**src/rtl/disp_scan.sv**
```systemverilog
// Multiplexed 7-segment scanner with a one-deep, frame-synchronous load buffer.
// Define DISP_SCAN_LZ_BLANK_EN to blank leading zero digits.
module disp_scan #(
    parameter int NUM_DIGITS = 8,
    parameter int SCAN_DIV   = 1024
) (
    input  logic                      clock,
    input  logic                      reset,
    input  logic                      enable,
    input  logic                      load_valid,
    input  logic [4*NUM_DIGITS-1:0]   load_value,
    input  logic [NUM_DIGITS-1:0]     load_dp,
    output logic                      load_ready,
    output logic [7:0]                seg,
    output logic [NUM_DIGITS-1:0]     seg_sel,
    output logic                      frame_start
);

    localparam int IW = $clog2(NUM_DIGITS);
    localparam int PW = $clog2(SCAN_DIV);
    localparam logic [PW-1:0] PCNT_LAST = PW'(SCAN_DIV - 1);
    localparam logic [IW-1:0] IDX_LAST  = IW'(NUM_DIGITS - 1);

    logic [PW-1:0]           pcnt;
    logic [IW-1:0]           idx;
    logic [4*NUM_DIGITS-1:0] disp;
    logic [NUM_DIGITS-1:0]   dp;
    logic [4*NUM_DIGITS-1:0] pend_value;
    logic [NUM_DIGITS-1:0]   pend_dp;
    logic                    pending_full;

    logic                    slot_end;
    logic                    wrap;
    logic                    accept;
    logic [3:0]              nib;
    logic [3:0]              cur_nib;
    logic                    cur_dp;
    logic                    cur_blank;
`ifdef DISP_SCAN_LZ_BLANK_EN
    logic                    zero_run;
`endif

    function automatic logic [6:0] seg7_hex(input logic [3:0] v);
        case (v)
            4'h0: seg7_hex = 7'h3F;
            4'h1: seg7_hex = 7'h06;
            4'h2: seg7_hex = 7'h5B;
            4'h3: seg7_hex = 7'h4F;
            4'h4: seg7_hex = 7'h66;
            4'h5: seg7_hex = 7'h6D;
            4'h6: seg7_hex = 7'h7D;
            4'h7: seg7_hex = 7'h07;
            4'h8: seg7_hex = 7'h7F;
            4'h9: seg7_hex = 7'h6F;
            4'hA: seg7_hex = 7'h77;
            4'hB: seg7_hex = 7'h7C;
            4'hC: seg7_hex = 7'h39;
            4'hD: seg7_hex = 7'h5E;
            4'hE: seg7_hex = 7'h79;
            default: seg7_hex = 7'h71;
        endcase
    endfunction

    assign slot_end   = enable && (pcnt == PCNT_LAST);
    assign wrap       = slot_end && (idx == IDX_LAST);
    assign load_ready = !pending_full;
    assign accept     = load_valid && load_ready;

    always_ff @(posedge clock or negedge reset) begin
        if (!reset) begin
            pcnt <= '0;
            idx  <= '0;
        end else if (enable) begin
            if (pcnt == PCNT_LAST) begin
                pcnt <= '0;
                idx  <= (idx == IDX_LAST) ? '0 : idx + 1'b1;
            end else begin
                pcnt <= pcnt + 1'b1;
            end
        end
    end

    // accept needs !pending_full, so it can never coincide with a frame-boundary copy
    always_ff @(posedge clock or negedge reset) begin
        if (!reset) begin
            disp         <= '0;
            dp           <= '0;
            pend_value   <= '0;
            pend_dp      <= '0;
            pending_full <= 1'b0;
        end else if (accept) begin
            pend_value   <= load_value;
            pend_dp      <= load_dp;
            pending_full <= 1'b1;
        end else if (wrap && pending_full) begin
            disp         <= pend_value;
            dp           <= pend_dp;
            pending_full <= 1'b0;
        end
    end

    always_comb begin
        nib       = '0;
        cur_nib   = '0;
        cur_dp    = 1'b0;
        cur_blank = 1'b0;
`ifdef DISP_SCAN_LZ_BLANK_EN
        zero_run  = 1'b1;
`endif
        for (int unsigned i = 0; i < NUM_DIGITS; i++) begin
            nib = disp[4*(NUM_DIGITS-1-i) +: 4];
`ifdef DISP_SCAN_LZ_BLANK_EN
            zero_run = zero_run && (nib == 4'h0);
`endif
            if (idx == IW'(i)) begin
                cur_nib = nib;
                cur_dp  = dp[i];
`ifdef DISP_SCAN_LZ_BLANK_EN
                cur_blank = zero_run && (i != NUM_DIGITS - 1);
`endif
            end
        end
    end

    always_ff @(posedge clock or negedge reset) begin
        if (!reset) begin
            seg         <= '0;
            seg_sel     <= '0;
            frame_start <= 1'b0;
        end else begin
            frame_start <= wrap;
            if (enable) begin
                seg_sel <= NUM_DIGITS'(1) << idx;
                seg     <= {cur_dp, cur_blank ? 7'h00 : seg7_hex(cur_nib)};
            end else begin
                seg_sel <= '0;
                seg     <= '0;
            end
        end
    end

endmodule

```
**config.mk**
```make
export PLATFORM = ihp-sg13g2
export DESIGN_NAME = disp_scan
export DESIGN_NICKNAME = d
export VERILOG_FILES = /design/src/rtl/disp_scan.sv
export SDC_FILE = /design/constraint.sdc
export NUM_CORES = 1
export LEC_CHECK = 0
export BUFFER_PORTS_ARGS = -buffer_cell sg13g2_buf_2
export CAP_MARGIN = 20
export CORE_UTILIZATION = 50
export DETAILED_ROUTE_END_ITERATION = 6
export HOLD_SLACK_MARGIN = 0.1
export PLACE_DENSITY = 0.76
export REMOVE_ABC_BUFFERS = 1
export SLEW_MARGIN = 10
export SYNTH_ARGS = -nofsm -noshare
export SYNTH_HDL_FRONTEND = slang
export SYNTH_SLANG_ARGS = --single-unit
```
**constraint.sdc**
```tcl
create_clock -name clock -period 1.7 [get_ports clock]
set_clock_uncertainty 0.15 [all_clocks]
set_input_delay 0.34 -clock clock [delete_from_list [all_inputs] [get_ports clock]]
set_output_delay 0.34 -clock clock [all_outputs]
set_load 0.03 [all_outputs]
```
==> results of run 1 <==
-- worst reg2reg max path, stage by stage, from the launching register on --
cell and delay, ns:
dfrbpq_2 0.24, buf_1 0.12, and2_1 0.08, mux4_1 0.19, a221oi_1 0.16, buf_2 0.17
or2_1 0.11, o21ai_1 0.07, a221oi_1 0.15
-- path summary, 6_finish.rpt --
| path | from | to | cells past startpoint |
|---|---|---|---|
| max | idx[2] | seg[6] | 8 |
| min | pcnt[4] | pcnt[4] | 1 |
| max reg2reg | idx[2] | seg[6] | 8 |
| min reg2reg | pcnt[4] | pcnt[4] | 1 |
| max in group asynchronous | reset | disp[0] | 4 |
| min in group asynchronous | reset | pend_value[1] | 2 |
-- cell type report --
class / count / area (um2) / area share, %
sequential: 111 / 5440 / 52.0
multi-input combinational: 202 / 2860 / 27.4
timing repair buffer: 158 / 1720 / 16.4
clock buffer: 17 / 392 / 3.75
inverter: 7 / 38.1 / 0.364
clock inverter: 1 / 5.44 / 0.0520
-- metrics by stage --
step | instance area, um2 | cells
floorplan | 8340 | 320
global placement | 9350 | 435
detailed placement | 9350 | 435
CTS | 10400 | 495
global route | 10500 | 496
finish | 10500 | 496
-- state kept, by name (all words and copies together), names as in the netlist, 3 cells and up --
name / flops
disp: 32
pend_value: 32
pcnt: 10
dp: 8
pend_dp: 8
seg: 8
seg_sel: 8
idx: 3
-- timing repair --
item / in CTS / in global routing
cloned: 0 / 0
gates resized for setup: 1 / 7
hold buffers: 42 / 0
setup buffers: 0 / 1
setup endpoints to repair: 1 / 43
hold endpoints to repair: 42 / 0
-- kinds of logic after synthesis --
family	synth area share (%)
AOI/OAI and AO/OA	3.17
xor gates and xnor gates	2.37
buffers and inverters	3.36
DFF	63.3
muxes	20.2
and+or+nand+nor	7.65
-- report_power, final --
group | switching [uW] | internal, uW
registers | 79.3 | 3750
logic | 93.6 | 174
clock network | 572 | 711
-- cells in the mapped netlist --
cell type,count,area [um2]
dfrbpq_1,111,5440
mux2_1,85,1540
nor2_1,16,116
nand2_1,13,94.3
buf_1,10,72.6
nor2b_1,10,90.7
xnor2_1,9,131
a221oi_1,7,102
and2_1,7,63.5
inv_1,7,38.1
o21ai_1,7,63.5
nand2b_1,6,54.4
a21oi_1,5,45.4
buf_2,5,45.4
buf_8,5,118
mux4_1,5,191
nand3_1,5,45.4
xor2_1,5,72.6
nor3_1,4,36.3
nand3b_1,3,38.1
nor4_1,3,32.7
a21o_1,2,25.4
a22oi_1,2,21.7
and4_1,2,29.0
a21oi_2,1,14.5
and3_1,1,12.7
and3_2,1,12.7
buf_4,1,14.5
nand4_1,1,10.9
nor2_2,1,10.9
or2_1,1,9.07
-- per-layer routing --
layer	vias up	wire [um]	part of all wire [%]
Metal1	1603	-	-
Metal2	1306	6890	54
Metal3	42	5720	45
Metal4	0	175	1.4
Metal5	-	0	0
==> results.yml, run 1 <==
final_layout:
  layout_common_cells: "109 x dfrbpq_1, 85 x mux2_1, 69 x buf_2, 42 x dlygate4sd3_1, 39 x buf_1"
  final_common_cell: "dfrbpq_1"
  diodes: 0
  final_layout_size_suffix_gt1_share_pct: 20.0
  area_delta_synth_final_pct: 21.8
  fillers: 763
  fin_util_pct: 62.3
  nets: 541
status:
  status: "complete, but fails checks"
  violations: "max-fanout violations"
global_route:
  grt_max_degree: 17
  grt_usage_pct: 6.55
  grt_util_metal4_pct: 0
  metal2_usage_pct: 16.3
  top_usage_layer: "Metal2"
  antenna_found_initial: 0
  gr-total-overflow: 0
  grt_pass1_wl_um: 21000
  gr-usage-metal3_pct: 10.5
  grt_pass1_vias: 3275
timing:
  max_slew_margin_pct: 90.8
  fmax_ghz: 0.632
  period_share_pct: 93.1
  worst_pin_slew_ns: 0.231
  slew_viol_final: 0
  timing.hold.ws_ns: 0.134
  fin_tns_setup_ns: 0
  setup_viol: 0
  final-hold-violation-count: 0
  finalCriticalPeriod_ns: 1.58
  fanout_violations: 1
  rsz0062_at_grt: "false"
  setup_ws_ns: 0.118
cts:
  clock-sinks: 111
  clk_path_buf_depth: 2
  clock_latency_ns: 0.33
  cts_made_buffers: 17
  cts_tree: "built"
  cts.clk_slew.worst_paths_ns: 0.04
  root_buffer: "buf_4"
  h-tree-depth: 4
synthesis:
  syn_inst: 341
  synth.avg_cell_area_um2: 25.2
  seq_area_frac_synth_pct: 63.3
  synth_warnings: 1
  ys_types: 31
  syn_area_um2: 8590
  synth_seq_cells: 111
placed_design:
  routabilityCongestion: 0.493
  pre_cts_slack_ns: -0.00420
  dpl.hpwl_um: 9600
  port_buffers: 61
worst_setup_path:
  max_stage_delay_ns: 0.24
  slowest_stage: "dfrbpq_2"
  cp_cell_sequence: "buf_1 > and2_1 > mux4_1 > a221oi_1 > buf_2 > or2_1 > o21ai_1 > a221oi_1"
  worst_setup_path_end_kind: "flip-flop"
  cp_common_cell: "a221oi_1"
  crit_required_ns: 1.74
  r2r_slack_ns: 0.12
  cp_top_family: "compound AO/OA/AOI/OAI gates"
  critical_path_arrival_ns: 1.63
  path_class: "flip-flop to flip-flop"
  critPathLaunchType: "flip-flop"
  critPathBufInv: 2
  path_max_fanout: 7
flow_run:
  drv_cap: 0
die:
  tap_cells: 0
  dieArea_um2: 27600
  die_w_um: 166
  die_h_um: 166
  start_util_pct: 51.2
  ioPinCount: 62
  row_count: 34
  core_um2: 16800
routing:
  drc: 0
  routed-via-count: 2951
  drt_wl_total_um: 12800
  drt_pass1_iterations: 4
  viasPerCell: 5.95
  wl_per_cell_um: 25.8
  drt_iter0_markers: 216
  final_antenna_net_count: 0
power_and_ir_drop:
  power_density_nw_per_um2: 515
  p_leak_uw: 0.480
  ir_drop_mv: 6.18
  p_total_uw: 5380
hold_path:
  hold_class: "flip-flop to flip-flop"
Note: power is estimated with default switching activity, not from simulation.
==> inputs of run 2 (changes only) <==
ABC_AREA = 1   (was unset)
PLACE_DENSITY = 0.75   (was 0.76)
==> results.yml, run 2 <==
worst_setup_path:
  path_max_fanout: 8
  r2r_slack_ns: 0.14
  reg2regPathDepth: 10
  worst_setup_path_end_kind: "flip-flop"
  path_class: "flip-flop to flip-flop"
  critical_path_arrival_ns: 1.63
  crit_required_ns: 1.76
  critPathLaunchType: "flip-flop"
routing:
  viasPerCell: 5.75
  drt-metal2-wl_um: 8530
  wl_metal3_um: 6800
  wl_per_cell_um: 21.9
  drt_pass1_iterations: 4
  drt_iter0_markers: 251
  routed-wl-metal4_um: 298
  drt_wl_total_um: 15600
  drc: 0
  routed.top_layer: "Metal4"
  routed-via-count: 4097
  final_antenna_net_count: 0
cts:
  h-tree-depth: 4
  clock_latency_ns: 0.33
  cts_setup_buffers: 0
  cts_tree: "built"
  clock-sinks: 111
  clk_path_buf_depth: 2
  cts_made_buffers: 17
  root_buffer: "buf_4"
  cts.clk_slew.worst_paths_ns: 0.04
global_route:
  grt_usage_pct: 7.19
  grt_pass1_vias: 4243
  antenna_found_initial: 0
  grt_pass1_wl_um: 25600
  grt_max_degree: 17
  gr-total-overflow: 0
timing:
  rsz0062_at_grt: "false"
  final-hold-violation-count: 0
  fmax_ghz: 0.640
  max_slew_margin_pct: 88.7
  slew_viol_final: 0
  fanout_violations: 1
  finalCriticalPeriod_ns: 1.56
  period_share_pct: 91.9
  worst_pin_slew_ns: 0.283
  fin_tns_setup_ns: 0
  setup_ws_ns: 0.138
  setup_viol: 0
die:
  tap_cells: 0
  die_h_um: 173
  die_w_um: 173
  row_count: 36
  ioPinCount: 62
  start_util_pct: 51.1
  dieArea_um2: 30100
  core_um2: 18700
power_and_ir_drop:
  p_switching_uw: 756
  power_frac_comb_pct: 5.4
  internal_power_uw: 4610
  clockPowerShare_pct: 23.9
  seqPwrFrac_pct: 70.7
  ir_drop_mv: 7.74
  switching_share_pct: 14.1
  power_density_nw_per_um2: 469
  p_total_uw: 5370
  p_leak_uw: 0.532
synthesis:
  syn_area_um2: 9580
  syn_inst: 548
  synth_seq_cells: 111
  synth_area_leaders: "dfrbpq_1 57%, nand2_1 11%, mux2_1 7.6%, nand4_1 4.5%, nor2_1 3.9%"
  ys_types: 26
  synth_most_common_cell: "nand2_1"
  synth.avg_cell_area_um2: 17.5
  synth_top_area_share_pct: 56.8
  synth_warnings: 1
  synth_ff_type: "dfrbpq_1"
  synth.largest_area_cell: "dfrbpq_1"
  ys_top_cells_by_count: "140 x nand2_1, 111 x dfrbpq_1, 51 x nor2_1"
  seq_area_frac_synth_pct: 56.8
status:
  violations: "max-fanout violations"
  status: "complete, but fails checks"
final_layout:
  final_common_cell: "nand2_1"
  final_layout_size_suffix_gt1_share_pct: 16.1
  diodes: 0
  nets: 758
  area_delta_synth_final_pct: 19.4
  layout_common_cells: "139 x nand2_1, 111 x dfrbpq_1, 77 x buf_2, 58 x buf_1, 50 x nor2_1"
  largestRegisters: "disp (32), pend_value (32), pcnt (10)"
  layout.cells.non_filler: 713
placed_design:
  pre_cts_slack_ns: -0.00899
  dp.cells: 653
  port_buffers: 61
  routabilityCongestion: 0.479
  dpl.hpwl_um: 12400
hold_path:
  whs_path_depth: 1
  hold_class: "flip-flop to flip-flop"
flow_run:
  drv_cap: 0
==> run 2: per-layer routing <==
layer | GRT usage (%) | up-vias
Metal5 | 0 | -
Metal3 | 11.3 | 48
Metal4 | 0 | 0
Metal1 | - | 2220
Metal2 | 18.3 | 1829
==> run 2: logic make-up (layout without fill, tap and decap cells) <==
logic type      after synthesis  count (layout)  synth area share, %
compound gates               15              15                 1.50
xor+xnor                     10              10                 1.52
buf+inv                      68             233                 6.37
flops                       111             111                 56.8
mux                          40              40                 7.58
simple gates                304             304                 26.3
==> run 2: worst max-delay path, stage by stage (launching register included) <==
cell and delay, ns:
dfrbpq_1 0.22, nand3_1 0.10, nor3_2 0.11, nand2_2 0.09
nor2b_2 0.08, nand2_2 0.10, nor2_2 0.09, buf_2 0.15
buf_2 0.14, nand4_1 0.14, nand2_1 0.07
==> run 2: power by group through the flow <==
stage | combinational [uW] | sequential, uW | clock [uW]
after floorplan | 114 | 3820 | 0
after global placement | 216 | 3830 | 0
after detailed placement | 228 | 3840 | 0
after CTS | 289 | 3800 | 1320
after global routing | 318 | 3810 | 1410
final | 289 | 3800 | 1280
==> run 2: layout make-up <==
class,count,area (um2)
clock inverter,1,5.44
timing repair buffer,180,1860
inverter,35,196
fill,948,7310
clock buffer,17,392
sequential,111,5440
multi-input combinational,369,3540
==> run 2: final timing paths <==
kind / startpoint / endpoint
max reg2reg: pcnt[5] / dp[6]
min: pcnt[4] / pcnt[4]
max in group asynchronous: reset / pend_value[7]
max: pcnt[5] / dp[6]
min reg2reg: pcnt[4] / pcnt[4]
min in group asynchronous: reset / dp[6]
==> run 2: repair_timing <==
action | 4_1_cts | 5_1_grt
gates resized for setup | 0 | 9
hold endpoints to repair | 43 | 0
endpoints found under the setup margin | 0 | 32
hold buffers | 42 | 0
==> run 2: stage by stage <==
stage / cell area [um2] / utilization, % / hold slack, ns
6_report: 11400 / 61.0 / 0.136
5_1_grt: 11400 / 61.0 / 0.137
4_1_cts: 11400 / 60.8 / 0.134
3_5_place_dp: 10300 / 55.1 / 0.125
3_3_place_gp: 10300 / 55.0 / 0.122
2_1_floorplan: 9160 / - / 0.109
==> inputs of run 3 (changes only) <==
MAX_ROUTING_LAYER = Metal4   (was unset)
RECOVER_POWER = 25   (was unset)
==> results.yml, run 3 (synthesized netlist as in run 2, its figures left out) <==
worst_setup_path:
  critPathLaunchType: "flip-flop"
  crit_required_ns: 1.77
  worst_setup_path_end_kind: "flip-flop"
  critical_path_arrival_ns: 1.64
  path_class: "flip-flop to flip-flop"
  cp_common_cell: "nor2_1"
  slowest_stage: "dfrbpq_1"
  reg2reg_from: "idx[1]"
  reg2regPathDepth: 12
  max_stage_delay_ns: 0.25
  r2r_slack_ns: 0.13
  regToRegEndpoint: "seg[3]"
  path_max_fanout: 7
  cp_cell_sequence: "nand2_1 > nor2_1 > buf_1 > nand2_1 > nand2_1 > nor2_1 > nand2_2 > nor2_1 > nor2_1 > nand2_1 > nor2_1 > nor2_1"
cts:
  cts_tree: "built"
  root_buffer: "buf_4"
  clock-sinks: 111
  clk_path_buf_depth: 2
  cts.clk_slew.worst_paths_ns: 0.04
  cts_setup_buffers: 0
  clock_latency_ns: 0.34
  h-tree-depth: 4
  cts_made_buffers: 17
timing:
  fin_tns_setup_ns: 0
  slew_viol_final: 0
  setup_viol: 0
  period_share_pct: 92.2
  fmax_ghz: 0.638
  worst_pin_slew_ns: 0.294
  rsz0062_at_grt: "false"
  finalCriticalPeriod_ns: 1.57
  final-hold-violation-count: 0
  max_slew_margin_pct: 88.3
  fanout_violations: 1
  setup_ws_ns: 0.133
routing:
  drt_pass1_iterations: 5
  drt_iter0_markers: 212
  viasPerCell: 5.74
  final_antenna_net_count: 0
  routed-via-count: 4093
  drt_wl_total_um: 15700
  drc: 0
  wl_per_cell_um: 22.0
placed_design:
  dp.cells: 653
  dpl.hpwl_um: 12400
  routabilityCongestion: 0.592
  pre_cts_slack_ns: -0.00899
  port_buffers: 61
final_layout:
  layout_common_cells: "139 x nand2_1, 111 x dfrbpq_1, 68 x buf_1, 67 x buf_2, 50 x nor2_1"
  final_layout_size_suffix_gt1_share_pct: 14.7
  fillers: 949
  nets: 758
  final_common_cell: "nand2_1"
  diodes: 0
  area_delta_synth_final_pct: 19.2
  largestRegisters: "disp (32), pend_value (32), pcnt (10)"
  layout.cells.non_filler: 713
global_route:
  antenna_found_initial: 0
  grt_pass1_wl_um: 25800
  grt_max_degree: 17
  gr-total-overflow: 0
  grt_usage_pct: 9.98
  grt_pass1_vias: 4262
die:
  dieArea_um2: 30100
  ioPinCount: 62
  start_util_pct: 51.1
  die_h_um: 173
  core_um2: 18700
  tap_cells: 0
  die_w_um: 173
  row_count: 36
status:
  violations: "max-fanout violations"
  status: "complete, but fails checks"
power_and_ir_drop:
  power_density_nw_per_um2: 470
  ir_drop_mv: 8.64
  p_leak_uw: 0.532
hold_path:
  hold_end: "dp[2]"
  hold_start: "dp[2]"
  hold_class: "flip-flop to flip-flop"
  whs_path_depth: 2
flow_run:
  drv_cap: 0
-- run 3: changes by cell type in the layout (fill, tap and decap cells not counted) --
| cell | previous run | this run |
|---|---|---|
| buf_2 | 77 | 67 |
| buf_1 | 58 | 68 |
-- run 3: routing by layer --
| metal | vias up | track usage (%) | routed length (um) |
|---|---|---|---|
| Metal3 | 54 | 11.3 | 6800 |
| Metal2 | 1822 | 18.2 | 8580 |
| Metal1 | 2217 | - | - |
| Metal4 | 0 | 0 | 286 |
| Metal5 | - | - | 0 |
-- run 3: worst max-delay path: cells and delay by family (launching register included) --
family        cells  cell delay (ns)
buf+inv           1             0.12
flops             1             0.25
simple gates     11             0.95
-- run 3: cell type report --
| class | instances | area (um2) | area share [%] |
|---|---|---|---|
| multi-input cells | 369 | 3540 | 31.0 |
| repair buffers | 180 | 1840 | 16.1 |
| inverters | 35 | 196 | 1.72 |
| clock inverters | 1 | 5.44 | 0.0477 |
| clock buffers | 17 | 392 | 3.43 |
| flip-flops and latches | 111 | 5440 | 47.6 |
-- run 3: timing repair --
action                     CTS  global route
hold buffers                42             0
hold endpoints to repair    43             0
setup endpoints to repair    0            32
resized for setup            0             9
-- run 3: how the worst max path moves through the flow --
stage,start,end,slack (ns),depth (start not counted)
after floorplan,enable,disp[0],-0.83,9
after global placement,enable,disp[10],0.06,11
after detailed placement,enable,dp[6],-0.009,11
after CTS,pcnt[5],dp[6],0.07,10
after global routing,idx[2],seg[3],0.008,12
final,idx[1],seg[3],0.13,12
-- run 3: where the power goes --
part / internal [uW] / switching, uW / total [uW]
Sequential: 3730 / 68.8 / 3800
Clock: 712 / 575 / 1290
Combinational: 170 / 117 / 287
Total: 4610 / 761 / 5370
-- run 3: through the flow --
step	utilization (%)	hold WS (ns)	total power (uW)	area [um2]
finish	60.9	0.138	5370	11400
global route	60.9	0.146	5530	11400
CTS	60.8	0.134	5410	11400
detailed placement	55.1	0.125	4060	10300
global placement	55.0	0.122	4050	10300
floorplan	-	0.109	3940	9160
